### src/rtl/kronos_ssd_ctrl_if.sv
// Bus interface between the Kronos data bus and the PmodSSD driver.
// master: drives address/request/write controls and write data; receives read data and ack.
// slave : receives address/request/write controls; returns read data and ack.
interface kronos_ssd_ctrl_if;
  logic [3:0]  data_addr;
  logic        data_req;
  logic        data_we;
  logic [31:0] data_wr_data;
  logic [3:0]  data_mask;
  logic [31:0] data_rd_data;
  logic        data_ack;

  modport master (
    output data_addr, data_req, data_we, data_wr_data, data_mask,
    input  data_rd_data, data_ack
  );

  modport slave (
    input  data_addr, data_req, data_we, data_wr_data, data_mask,
    output data_rd_data, data_ack
  );
endinterface

### src/rtl/kronos_ssd_ctrl.sv
// Memory-mapped driver for the dual-digit PmodSSD.
// Firmware writes VALUE (two hex nibbles) and CTRL (EN, BLINK); the block
// alternates CAT between the two digits and drives the decoded segments.
// Ports:
//   clk   - system clock
//   rstz  - asynchronous active-low reset
//   bus   - slave side of the data bus (addr/req/we/wr_data/mask in, rd_data/ack out)
//   CAT   - digit select: 0 = right digit (VALUE[3:0]), 1 = left digit (VALUE[7:4])
//   seg   - active-high segments, seg[0]=AA .. seg[6]=AG
module kronos_ssd_ctrl #(
  parameter int REFRESH_DIV = 1024,
  parameter int BLINK_DIV   = 256
) (
  input  logic                     clk,
  input  logic                     rstz,
  kronos_ssd_ctrl_if.slave         bus,
  output logic                     CAT,
  output logic [6:0]               seg
);

  localparam int RW = (REFRESH_DIV > 1) ? $clog2(REFRESH_DIV) : 1;
  localparam int BW = (BLINK_DIV > 1) ? $clog2(BLINK_DIV) : 1;
  localparam logic [RW-1:0] REFRESH_LAST = RW'(REFRESH_DIV - 1);
  localparam logic [BW-1:0] BLINK_LAST   = BW'(BLINK_DIV - 1);

  typedef enum logic [0:0] {
    ST_IDLE = 1'b0,
    ST_ACK  = 1'b1
  } bus_state_t;

  // Hex digit to gfedcba segment pattern.
  function automatic logic [6:0] hex7(input logic [3:0] d);
    logic [6:0] s;
    case (d)
      4'h0:    s = 7'h3F;
      4'h1:    s = 7'h06;
      4'h2:    s = 7'h5B;
      4'h3:    s = 7'h4F;
      4'h4:    s = 7'h66;
      4'h5:    s = 7'h6D;
      4'h6:    s = 7'h7D;
      4'h7:    s = 7'h07;
      4'h8:    s = 7'h7F;
      4'h9:    s = 7'h6F;
      4'hA:    s = 7'h77;
      4'hB:    s = 7'h7C;
      4'hC:    s = 7'h39;
      4'hD:    s = 7'h5E;
      4'hE:    s = 7'h79;
      4'hF:    s = 7'h71;
      default: s = 7'h00;
    endcase
    return s;
  endfunction

  bus_state_t      state_r, state_nxt_s;
  logic            accept_s;
  logic            ack_s;
  logic [7:0]      value_r, value_nxt_s;
  logic [1:0]      ctrl_r, ctrl_nxt_s;
  logic [31:0]     rd_data_r, rd_data_nxt_s;
  logic [RW-1:0]   rcnt_r, rcnt_nxt_s;
  logic            wrap_s;
  logic            cat_r, cat_nxt_s;
  logic [BW-1:0]   bcnt_r, bcnt_nxt_s;
  logic            blink_on_r, blink_on_nxt_s;
  logic [6:0]      seg_r, seg_nxt_s;
  logic            blank_s;

  // Bus handshake state register.
  always_ff @(posedge clk or negedge rstz) begin
    if (!rstz) state_r <= ST_IDLE;
    else       state_r <= state_nxt_s;
  end

  // Bus handshake next state: a request seen in IDLE is acked next cycle,
  // and the ack cycle always returns to IDLE, so a held req is not re-sampled.
  always_comb begin
    state_nxt_s = state_r;
    case (state_r)
      ST_IDLE: begin
        if (bus.data_req) state_nxt_s = ST_ACK;
        else              state_nxt_s = ST_IDLE;
      end
      ST_ACK:  state_nxt_s = ST_IDLE;
      default: state_nxt_s = ST_IDLE;
    endcase
  end

  // Bus handshake outputs.
  always_comb begin
    accept_s = 1'b0;
    ack_s    = 1'b0;
    case (state_r)
      ST_IDLE: accept_s = bus.data_req;
      ST_ACK:  ack_s    = 1'b1;
      default: begin
        accept_s = 1'b0;
        ack_s    = 1'b0;
      end
    endcase
  end

  // Register writes (lane 0 only) and registered read data.
  always_comb begin
    value_nxt_s   = value_r;
    ctrl_nxt_s    = ctrl_r;
    rd_data_nxt_s = 32'h0000_0000;
    if (accept_s && bus.data_we) begin
      if (bus.data_mask[0]) begin
        case (bus.data_addr[3:2])
          2'd0:    value_nxt_s = bus.data_wr_data[7:0];
          2'd1:    ctrl_nxt_s  = bus.data_wr_data[1:0];
          default: value_nxt_s = value_r;
        endcase
      end else begin
        value_nxt_s = value_r;
      end
    end else if (accept_s) begin
      case (bus.data_addr[3:2])
        2'd0:    rd_data_nxt_s = {24'h00_0000, value_r};
        2'd1:    rd_data_nxt_s = {30'h0000_0000, ctrl_r};
        default: rd_data_nxt_s = 32'h0000_0000;
      endcase
    end else begin
      rd_data_nxt_s = 32'h0000_0000;
    end
  end

  // Refresh counter, digit select and blink phase.
  always_comb begin
    wrap_s     = (rcnt_r == REFRESH_LAST);
    rcnt_nxt_s = wrap_s ? '0 : rcnt_r + 1'b1;
    cat_nxt_s  = wrap_s ? ~cat_r : cat_r;
    bcnt_nxt_s     = bcnt_r;
    blink_on_nxt_s = blink_on_r;
    // Blink phase follows the CTRL value being committed this cycle so that
    // clearing BLINK takes effect on the same edge as the write.
    if (!ctrl_nxt_s[1]) begin
      bcnt_nxt_s     = '0;
      blink_on_nxt_s = 1'b1;
    end else if (wrap_s) begin
      if (bcnt_r == BLINK_LAST) begin
        bcnt_nxt_s     = '0;
        blink_on_nxt_s = ~blink_on_r;
      end else begin
        bcnt_nxt_s = bcnt_r + 1'b1;
      end
    end else begin
      bcnt_nxt_s = bcnt_r;
    end
  end

  // Segment pattern from next-cycle state, so writes and wraps land together.
  always_comb begin
    blank_s = !ctrl_nxt_s[0] || (ctrl_nxt_s[1] && !blink_on_nxt_s);
    if (blank_s) seg_nxt_s = 7'h00;
    else         seg_nxt_s = hex7(cat_nxt_s ? value_nxt_s[7:4] : value_nxt_s[3:0]);
  end

  // Datapath registers.
  always_ff @(posedge clk or negedge rstz) begin
    if (!rstz) begin
      value_r    <= 8'h00;
      ctrl_r     <= 2'b00;
      rd_data_r  <= 32'h0000_0000;
      rcnt_r     <= '0;
      cat_r      <= 1'b0;
      bcnt_r     <= '0;
      blink_on_r <= 1'b1;
      seg_r      <= 7'h00;
    end else begin
      value_r    <= value_nxt_s;
      ctrl_r     <= ctrl_nxt_s;
      rd_data_r  <= rd_data_nxt_s;
      rcnt_r     <= rcnt_nxt_s;
      cat_r      <= cat_nxt_s;
      bcnt_r     <= bcnt_nxt_s;
      blink_on_r <= blink_on_nxt_s;
      seg_r      <= seg_nxt_s;
    end
  end

  assign bus.data_ack     = ack_s;
  assign bus.data_rd_data = rd_data_r;
  assign CAT              = cat_r;
  assign seg              = seg_r;

endmodule
### src/flat_wrapper.sv
// flat-port wrapper written by rule: the top's interface ports become plain ports
module kronos_ssd_ctrl_flat 
#(
  parameter int REFRESH_DIV = 1024,
  parameter int BLINK_DIV   = 256
)
  (clk, rstz, CAT, seg, bus_data_addr, bus_data_req, bus_data_we, bus_data_wr_data, bus_data_mask, bus_data_rd_data, bus_data_ack);
  kronos_ssd_ctrl_if bus_i ();
  input  logic clk;
  input  logic rstz;
  output logic CAT;
  output logic [6:0] seg;
  input wire logic [$bits(bus_i.data_addr)-1:0] bus_data_addr;
  input wire logic [$bits(bus_i.data_req)-1:0] bus_data_req;
  input wire logic [$bits(bus_i.data_we)-1:0] bus_data_we;
  input wire logic [$bits(bus_i.data_wr_data)-1:0] bus_data_wr_data;
  input wire logic [$bits(bus_i.data_mask)-1:0] bus_data_mask;
  output wire logic [$bits(bus_i.data_rd_data)-1:0] bus_data_rd_data;
  output wire logic [$bits(bus_i.data_ack)-1:0] bus_data_ack;
  assign bus_i.data_addr = bus_data_addr;
  assign bus_i.data_req = bus_data_req;
  assign bus_i.data_we = bus_data_we;
  assign bus_i.data_wr_data = bus_data_wr_data;
  assign bus_i.data_mask = bus_data_mask;
  assign bus_data_rd_data = bus_i.data_rd_data;
  assign bus_data_ack = bus_i.data_ack;
  kronos_ssd_ctrl #(.REFRESH_DIV(REFRESH_DIV), .BLINK_DIV(BLINK_DIV)) u_core (.clk(clk), .rstz(rstz), .bus(bus_i), .CAT(CAT), .seg(seg));
endmodule
### config.mk
export PLATFORM = asap7
export DESIGN_NAME = kronos_ssd_ctrl_flat
export DESIGN_NICKNAME = d
export VERILOG_FILES = /design/src/rtl/kronos_ssd_ctrl_if.sv /design/src/rtl/kronos_ssd_ctrl.sv /design/src/flat_wrapper.sv
export SDC_FILE = /design/constraint.sdc
export NUM_CORES = 1
export LEC_CHECK = 0
export BUFFER_PORTS_ARGS = -buffer_cell BUFx2_ASAP7_75t_R
export CAP_MARGIN = 25
export CORE_UTILIZATION = 46
export CORNER = BC
export CTS_CLUSTER_SIZE = 28
export DETAILED_ROUTE_END_ITERATION = 6
export HOLD_SLACK_MARGIN = 8.0
export PLACE_DENSITY = 0.73
export SLEW_MARGIN = 20
export SYNTH_ARGS = -nofsm -noshare
export SYNTH_HDL_FRONTEND = slang
export SYNTH_SLANG_ARGS = --single-unit
### constraint.sdc
# times in ps, capacitances in fF
create_clock -name clk -period 425 [get_ports clk]
set_input_delay 21.25 -clock clk [delete_from_list [all_inputs] [get_ports clk]]
set_output_delay 21.25 -clock clk [all_outputs]
set_load 2 [all_outputs]
==> results of run 1 <==
-- routing by layer --
metal	vias to the layer above	track usage
M5	0	0.0257
M4	32	0.0217
M3	122	0.119
M1	897	-
M2	1270	0.133
M6	0	0
M7	-	0
-- stage by stage --
stage / instances / hold slack (ps) / cell area, sq um
finish: 391 / 10.7 / 42.0
floorplan: 313 / -4.54 / 39.0
global route: 391 / 10.6 / 42.0
global placement: 376 / 39.8 / 40.6
detailed placement: 376 / 40.0 / 40.6
CTS: 391 / 9.54 / 42.0
-- flip-flops by register name, indices dropped and copies added, names as in the netlist --
signal and cells:
u_core.bcnt_r 8, u_core.rcnt_r 10, u_core.state_r 1, u_core.ctrl_r 2, u_core.blink_on_r 1, u_core.CAT 1
u_core.value_r 8, u_core.seg 7, u_core.bus.data_rd_data 8
-- how the worst min path moves through the flow --
stage                                   start                     endpoint  slack (ps)  depth (start not counted)
after floorplan                          rstz  u_core.blink_on_r$_DFF_PN1_          -5                          0
after global placement    bus_data_wr_data[7]  u_core.value_r[7]$_DFF_PN0_          40                          2
after detailed placement  bus_data_wr_data[6]  u_core.value_r[6]$_DFF_PN0_          40                          2
after CTS                        bus_data_req     u_core.state_r$_DFF_PN0_          10                          3
after global routing         bus_data_mask[0]   u_core.ctrl_r[0]$_DFF_PN0_          11                          3
final                            bus_data_req     u_core.state_r$_DFF_PN0_          11                          3
-- power by group through the flow --
stage | clock network [uW] | registers, uW | logic (uW)
6_report | 95.6 | 153 | 142
4_1_cts | 96.7 | 153 | 143
2_1_floorplan | 0 | 156 | 128
3_5_place_dp | 0 | 157 | 141
3_3_place_gp | 0 | 157 | 140
5_1_grt | 100 | 154 | 149
-- Yosys cell counts, types with 6 or more instances --
| cell type | instances | area share |
|---|---|---|
| AND3x1 | 14 | 0.034 |
| INVx1 | 32 | 0.039 |
| BUFx2 | 27 | 0.055 |
| XOR2x2 | 8 | 0.036 |
| OA21x2 | 12 | 0.034 |
| OA211x2 | 7 | 0.023 |
| OAI21x1 | 8 | 0.026 |
| OR5x1 | 9 | 0.029 |
| NAND2x1 | 19 | 0.046 |
| OR3x1 | 6 | 0.015 |
| DFFASRHQNx1 | 46 | 0.48 |
| AND2x2 | 8 | 0.019 |
-- critical path: stages (launching register included) --
cell and delay (ps):
DFFASRHQNx1 61, OR5x2 51, OR5x2 48, OR5x1 46, OR4x1 34, XOR2x2 30
OA21x2 22, AND4x2 26
-- cell families (layout without fill, tap and decap cells) --
group                      after synthesis  after routing  share of synthesized area
and+or+nand+nor                         83             83                      0.228
buffers and inverters                   64             78                      0.109
DFF                                     46             46                      0.484
AOI/OAI and AO/OA                       38             38                      0.124
xor gates and xnor gates                11             11                     0.0489
other                                    2             70                    0.00243
adders and majority gates                1              1                    0.00364
-- layout make-up --
class	count	area share
Inverter	32	0.0333
Multi-Input combinational cell	133	0.348
Tap cell	64	0.0445
Tie cell	70	0.0729
Clock buffer	8	0.0201
Sequential cell	46	0.415
Timing Repair Buffer	38	0.0660
-- repair_timing --
item,4_1_cts,5_1_grt
resized for setup,0,0
hold endpoints to repair,7,0
hold buffers,7,0
==> impl_results.md, run 1 <==
- Antenna Nets Post-Route: 0
- Final setup viols: 0
- Setup TNS: 0 ps
- Final Hold Vio Count: 0
- Die ar.: approximately 120 sq um
- CP startpoint: u_core.rcnt_r[0]$_DFF_PN0_
- Synth Register Bits: 46
- M2 WL: around 220 microns
- Num CTS Buffers: 5
- Via count: around 2,300
- Worst VDD drop: 2.29 mV
- Tmin final: 335 ps
- Vias in the first global route: about 2,100
- Die Y-Extent: ~11 microns
- Mapped Cells: 245
- Crit. End Element: flip-flop
- Global-route wire length before repair: approximately 960 microns
- M4 routed WL: about 46 microns
- Nets: 370
- CTS H-tree lvls: 2
- Slew HR: 0.525
- Clock buffer depth: 2
- Fill cell count: about 430
- R2r setup slk: 90 ps
- Share of layout cells above drive strength 1: 0.306
- Overflow after GRT: 0
- Primary FF master, synth: DFFASRHQNx1
- Syn_area_per_cell: 0.147 sq um
- Clock transition at path regs: ~29 ps
- Post-DP HPWL: 427 microns
- DRT Pass-1 Iters: 2
- Ports: 85
- Setup WS post-layout: 90.1 ps
- Die X: 10.9 microns
- DR vias/cell: ~5.9
- Crit path to: u_core.seg[6]$_DFF_PN0_
- Multi-input logic area: ~15 sq um
- Clock share of power: 0.244
- Fin util: 0.552
- Core area: 76.0 sq um
- Hold WC Path Type: input port to flip-flop
- Final period util: 0.788
- YS warnings: 1
- Cell Area, Synth: approximately 36 sq um
- Area delta synth->final: 16.5%
- Crit start category: flip-flop
- Max-slew violations: 0
- Register area share after synthesis: 0.484
- Sw frac: 0.354
- Outcome: finished clean
- Comb power frac: 0.364
- Kind of critical path: flip-flop to flip-flop
- Initial DRC Count: 41
- Dpl ws: slightly below 100 ps
- Post-CTS Setup Inserts: 0
- Sequential power share: 0.392
- RSZ-0062 raised after global routing: false
- Async S/R FF share, synth: 1.00
- Register Area: ~17 sq um
- R2R cell count: 7
- Root buffer cell: BUFx2
- DRC viols: 0
- Initial cell density of the core: 0.474
- Req. time, crit path: 452 ps
- P per Cell Area: ~9300 nW/um^2
- Worst-path fanout max: 6
- Distinct cells, synth: 39
- Highest Signal Layer: M5
- Worst Tran Pin Value: 152 ps
- RR Endpoint: u_core.seg[6]$_DFF_PN0_
- Static leakage: roughly 0.019 uW
- Internal Dissipation: 253 uW
- Fmax: 2990 MHz
- Worst skew pair latency: 41 ps
- Placer Congestion: about 0.56
- Beginning of the worst register-to-register path: u_core.rcnt_r[0]$_DFF_PN0_
- Post-Route WL: between 500 and 600 microns
- CP Data Arrival Time: about 360 ps
- Number of buffers inserted by port buffering: 31
- Routed length on M3: 273 microns
- Largest net degree at the start of global routing: 47
- Most frequent cells in the layout: DFFASRHQNx1, TIEHIx1, BUFx2
- GRT Overall Usage: 0.0611
- # clock sinks: 46
- Worst Skew: 4.03 ps
- Maxcap violations: 0
- ANT cells: 0
- CTS tree: built
- Routed wire per std cell: about 1.4 microns
- Design Power: roughly 390 uW
- Sw power: 138 uW
- Rows: 32
(Power assumes the default switching activity.)
==> run 2, diff against run 1 <==
==> constraint.sdc (replaced) <==
# times in ps, capacitances in fF
create_clock -name clk -period 320 [get_ports clk]
set_input_delay 16 -clock clk [delete_from_list [all_inputs] [get_ports clk]]
set_output_delay 16 -clock clk [all_outputs]
set_load 2 [all_outputs]
==> run 2 against run 1 <==
Critical path depth is the same. Combinational power up 35%. Cell count increased by 2.8%. Power is 32% higher. Clock skew rose by 1.2 ps. Via count rose by 1.5%. First-iteration DRC count stayed put. Non-clock buffer count grew 11. Sequential cell count stayed put. Clock-buffer cell count down 1. Routed wire length rose by 4.1%. Maximum frequency grew 10%.
==> impl_results.md, run 2 (synthesized netlist as in run 1, its figures left out) <==
- Design Power: between 500 and 600 uW
- Die X: about 11 microns
- Final period util: 0.950
- Initial DRC Count: a little over 40
- Initial cell density of the core: 0.474
- Share of layout cells above drive strength 1: 0.328
- Die ar.: 118 sq um
- Max-slew violations: 0
- CTS tree: built
- CP Data Arrival Time: about 330 ps
- Req. time, crit path: about 350 ps
- Global-route wire length before repair: slightly below 1 mm
- Num CTS Buffers: 5
- CP startpoint: u_core.rcnt_r[3]$_DFF_PN0_
- Most frequent cells in the layout: BUFx2, DFFASRHQNx1, TIEHIx1
- P per Cell Area: approximately 12,000 nW/um^2
- Clock share of power: 0.232
- Clock transition at path regs: 33 ps
- Final Hold Vio Count: 0
- Nets: 381
- Worst-path fanout max: 12
- Comb power frac: 0.373
- Setup TNS: 0 ps
- GRT Overall Usage: 0.0623
- Most flops, register: u_core.rcnt_r
- Slew HR: 0.540
- Fill cell count: 431
- Internal Dissipation: between 300 and 400 uW
- Largest net degree at the start of global routing: 47
- Hold WC Path Type: input port to asynchronous set/reset pin
- M4 routed WL: about 51 microns
- Sw frac: 0.365
- Sw power: about 190 uW
- CTS H-tree lvls: 2
- RR Endpoint: u_core.seg[6]$_DFF_PN0_
- Crit. End Element: flip-flop
- Commonest non-fill, non-tap cell in the layout: BUFx2
- DR vias/cell: 5.86
- Antenna Nets Post-Route: 0
- Worst skew pair latency: ~41 ps
- Final setup viols: 0
- M2 WL: approximately 210 microns
- Maxcap violations: 0
- Crit start category: flip-flop
- Routed length on M3: roughly 290 microns
- Worst Skew: 5.27 ps
- # clock sinks: 46
- Root buffer cell: BUFx2
- Area delta synth->final: 18.8%
- ANT cells: 0
- R2R cell count: 7
- Overflow after GRT: 0
- DRC viols: 0
- Static leakage: about 0.020 uW
- Routed wire per std cell: 1.46 microns
- Placer Congestion: 0.554
- Ports: 85
- # resized after CTS: 0
- Sequential power share: 0.395
- Tmin final: between 300 and 400 ps
- Beginning of the worst register-to-register path: u_core.rcnt_r[3]$_DFF_PN0_
- Kind of critical path: flip-flop to flip-flop
- Post-CTS Setup Inserts: 0
- Outcome: finished clean
- Core area: 76.0 sq um
- Fmax: around 3300 MHz
- Via count: 2,355
- Clock buffer depth: 2
- Vias in the first global route: roughly 2,300
- RSZ-0062 raised after global routing: false
- Crit path to: u_core.seg[6]$_DFF_PN0_
- R2r setup slk: 16 ps
- Number of buffers inserted by port buffering: 31
- Rows: 32
- Worst Tran Pin Value: 147 ps
- Worst VDD drop: 3.59 mV
- Post-DP HPWL: roughly 460 microns
- Post-Route WL: 588 microns
- Max reg flops: 10
- DRT Pass-1 Iters: 4
- Die Y-Extent: ~11 microns
[run 2: changes by cell type in the layout (fill, tap and decap cells not counted), sizes merged]
cell  delta
INV      +1
BUF     +10
[run 2: metrics by stage]
| step | instance area, sq um | hold WS, ps | instances | util | setup WS (ps) |
|---|---|---|---|---|---|
| floorplan | 39.0 | -9.79 | 313 | - | 7.63 |
| global placement | 41.2 | 34.7 | 383 | 0.542 | 23.3 |
| detailed placement | 41.2 | 34.7 | 383 | 0.542 | 21.7 |
| CTS | 42.8 | 11.3 | 402 | 0.563 | 15.4 |
| global route | 42.8 | 10.4 | 402 | 0.563 | 7.59 |
| finish | 42.8 | 8.24 | 402 | 0.563 | 16.2 |
[run 2: area by class of cell]
class                           count  area (sq um)  share of cell area
Multi-Input combinational cell    133          14.6               0.341
Sequential cell                    46          17.4               0.407
Clock buffer                        7         0.671              0.0157
Tie cell                           70          3.06              0.0715
Timing Repair Buffer               49          3.67              0.0858
Inverter                           32          1.40              0.0327
Clock inverter                      1         0.102             0.00238
Tap cell                           64          1.87              0.0436
[run 2: worst min path at each step]
stage / from / endpoint / slack [ps] / depth (start not counted)
floorplan: rstz / u_core.blink_on_r$_DFF_PN1_ / -10 / 0
global placement: bus_data_wr_data[7] / u_core.value_r[7]$_DFF_PN0_ / 35 / 2
detailed placement: bus_data_wr_data[7] / u_core.value_r[7]$_DFF_PN0_ / 35 / 2
CTS: rstz / u_core.bus.data_rd_data[0]$_DFF_PN0_ / 11 / 2
global route: bus_data_wr_data[5] / u_core.value_r[5]$_DFF_PN0_ / 10 / 4
finish: rstz / u_core.bus.data_rd_data[0]$_DFF_PN0_ / 8 / 2
[run 2: repair_timing]
item / in CTS / in global routing
hold endpoints to repair: 51 / 0
setup endpoints to repair: 0 / 0
hold buffers: 11 / 0
[run 2: layer usage]
| metal | part of all wire | vias to the layer above | GRT usage |
|---|---|---|---|
| M1 | - | 919 | - |
| M2 | 0.36 | 1259 | 0.135 |
| M3 | 0.50 | 148 | 0.126 |
| M4 | 0.087 | 29 | 0.0194 |
| M5 | 0.051 | 0 | 0.0250 |
| M6 | 0 | 0 | 0 |
| M7 | 0 | - | 0 |
[run 2: power groups by stage]
stage / clock [uW] / sequential (uW) / combinational [uW]
floorplan: 0 / 208 / 169
finish: 119 / 204 / 192
global placement: 0 / 208 / 188
CTS: 122 / 204 / 193
global route: 128 / 205 / 201
detailed placement: 0 / 209 / 189
[run 2: critical path, cell delays in order, from the launching register on]
cell and delay [ps]:
DFFASRHQNx1 52, OR5x2 48, OR4x1 34, XNOR2x2 31, AO32x1 50, NOR2x1 26, NAND3x1 19, AND4x2 27
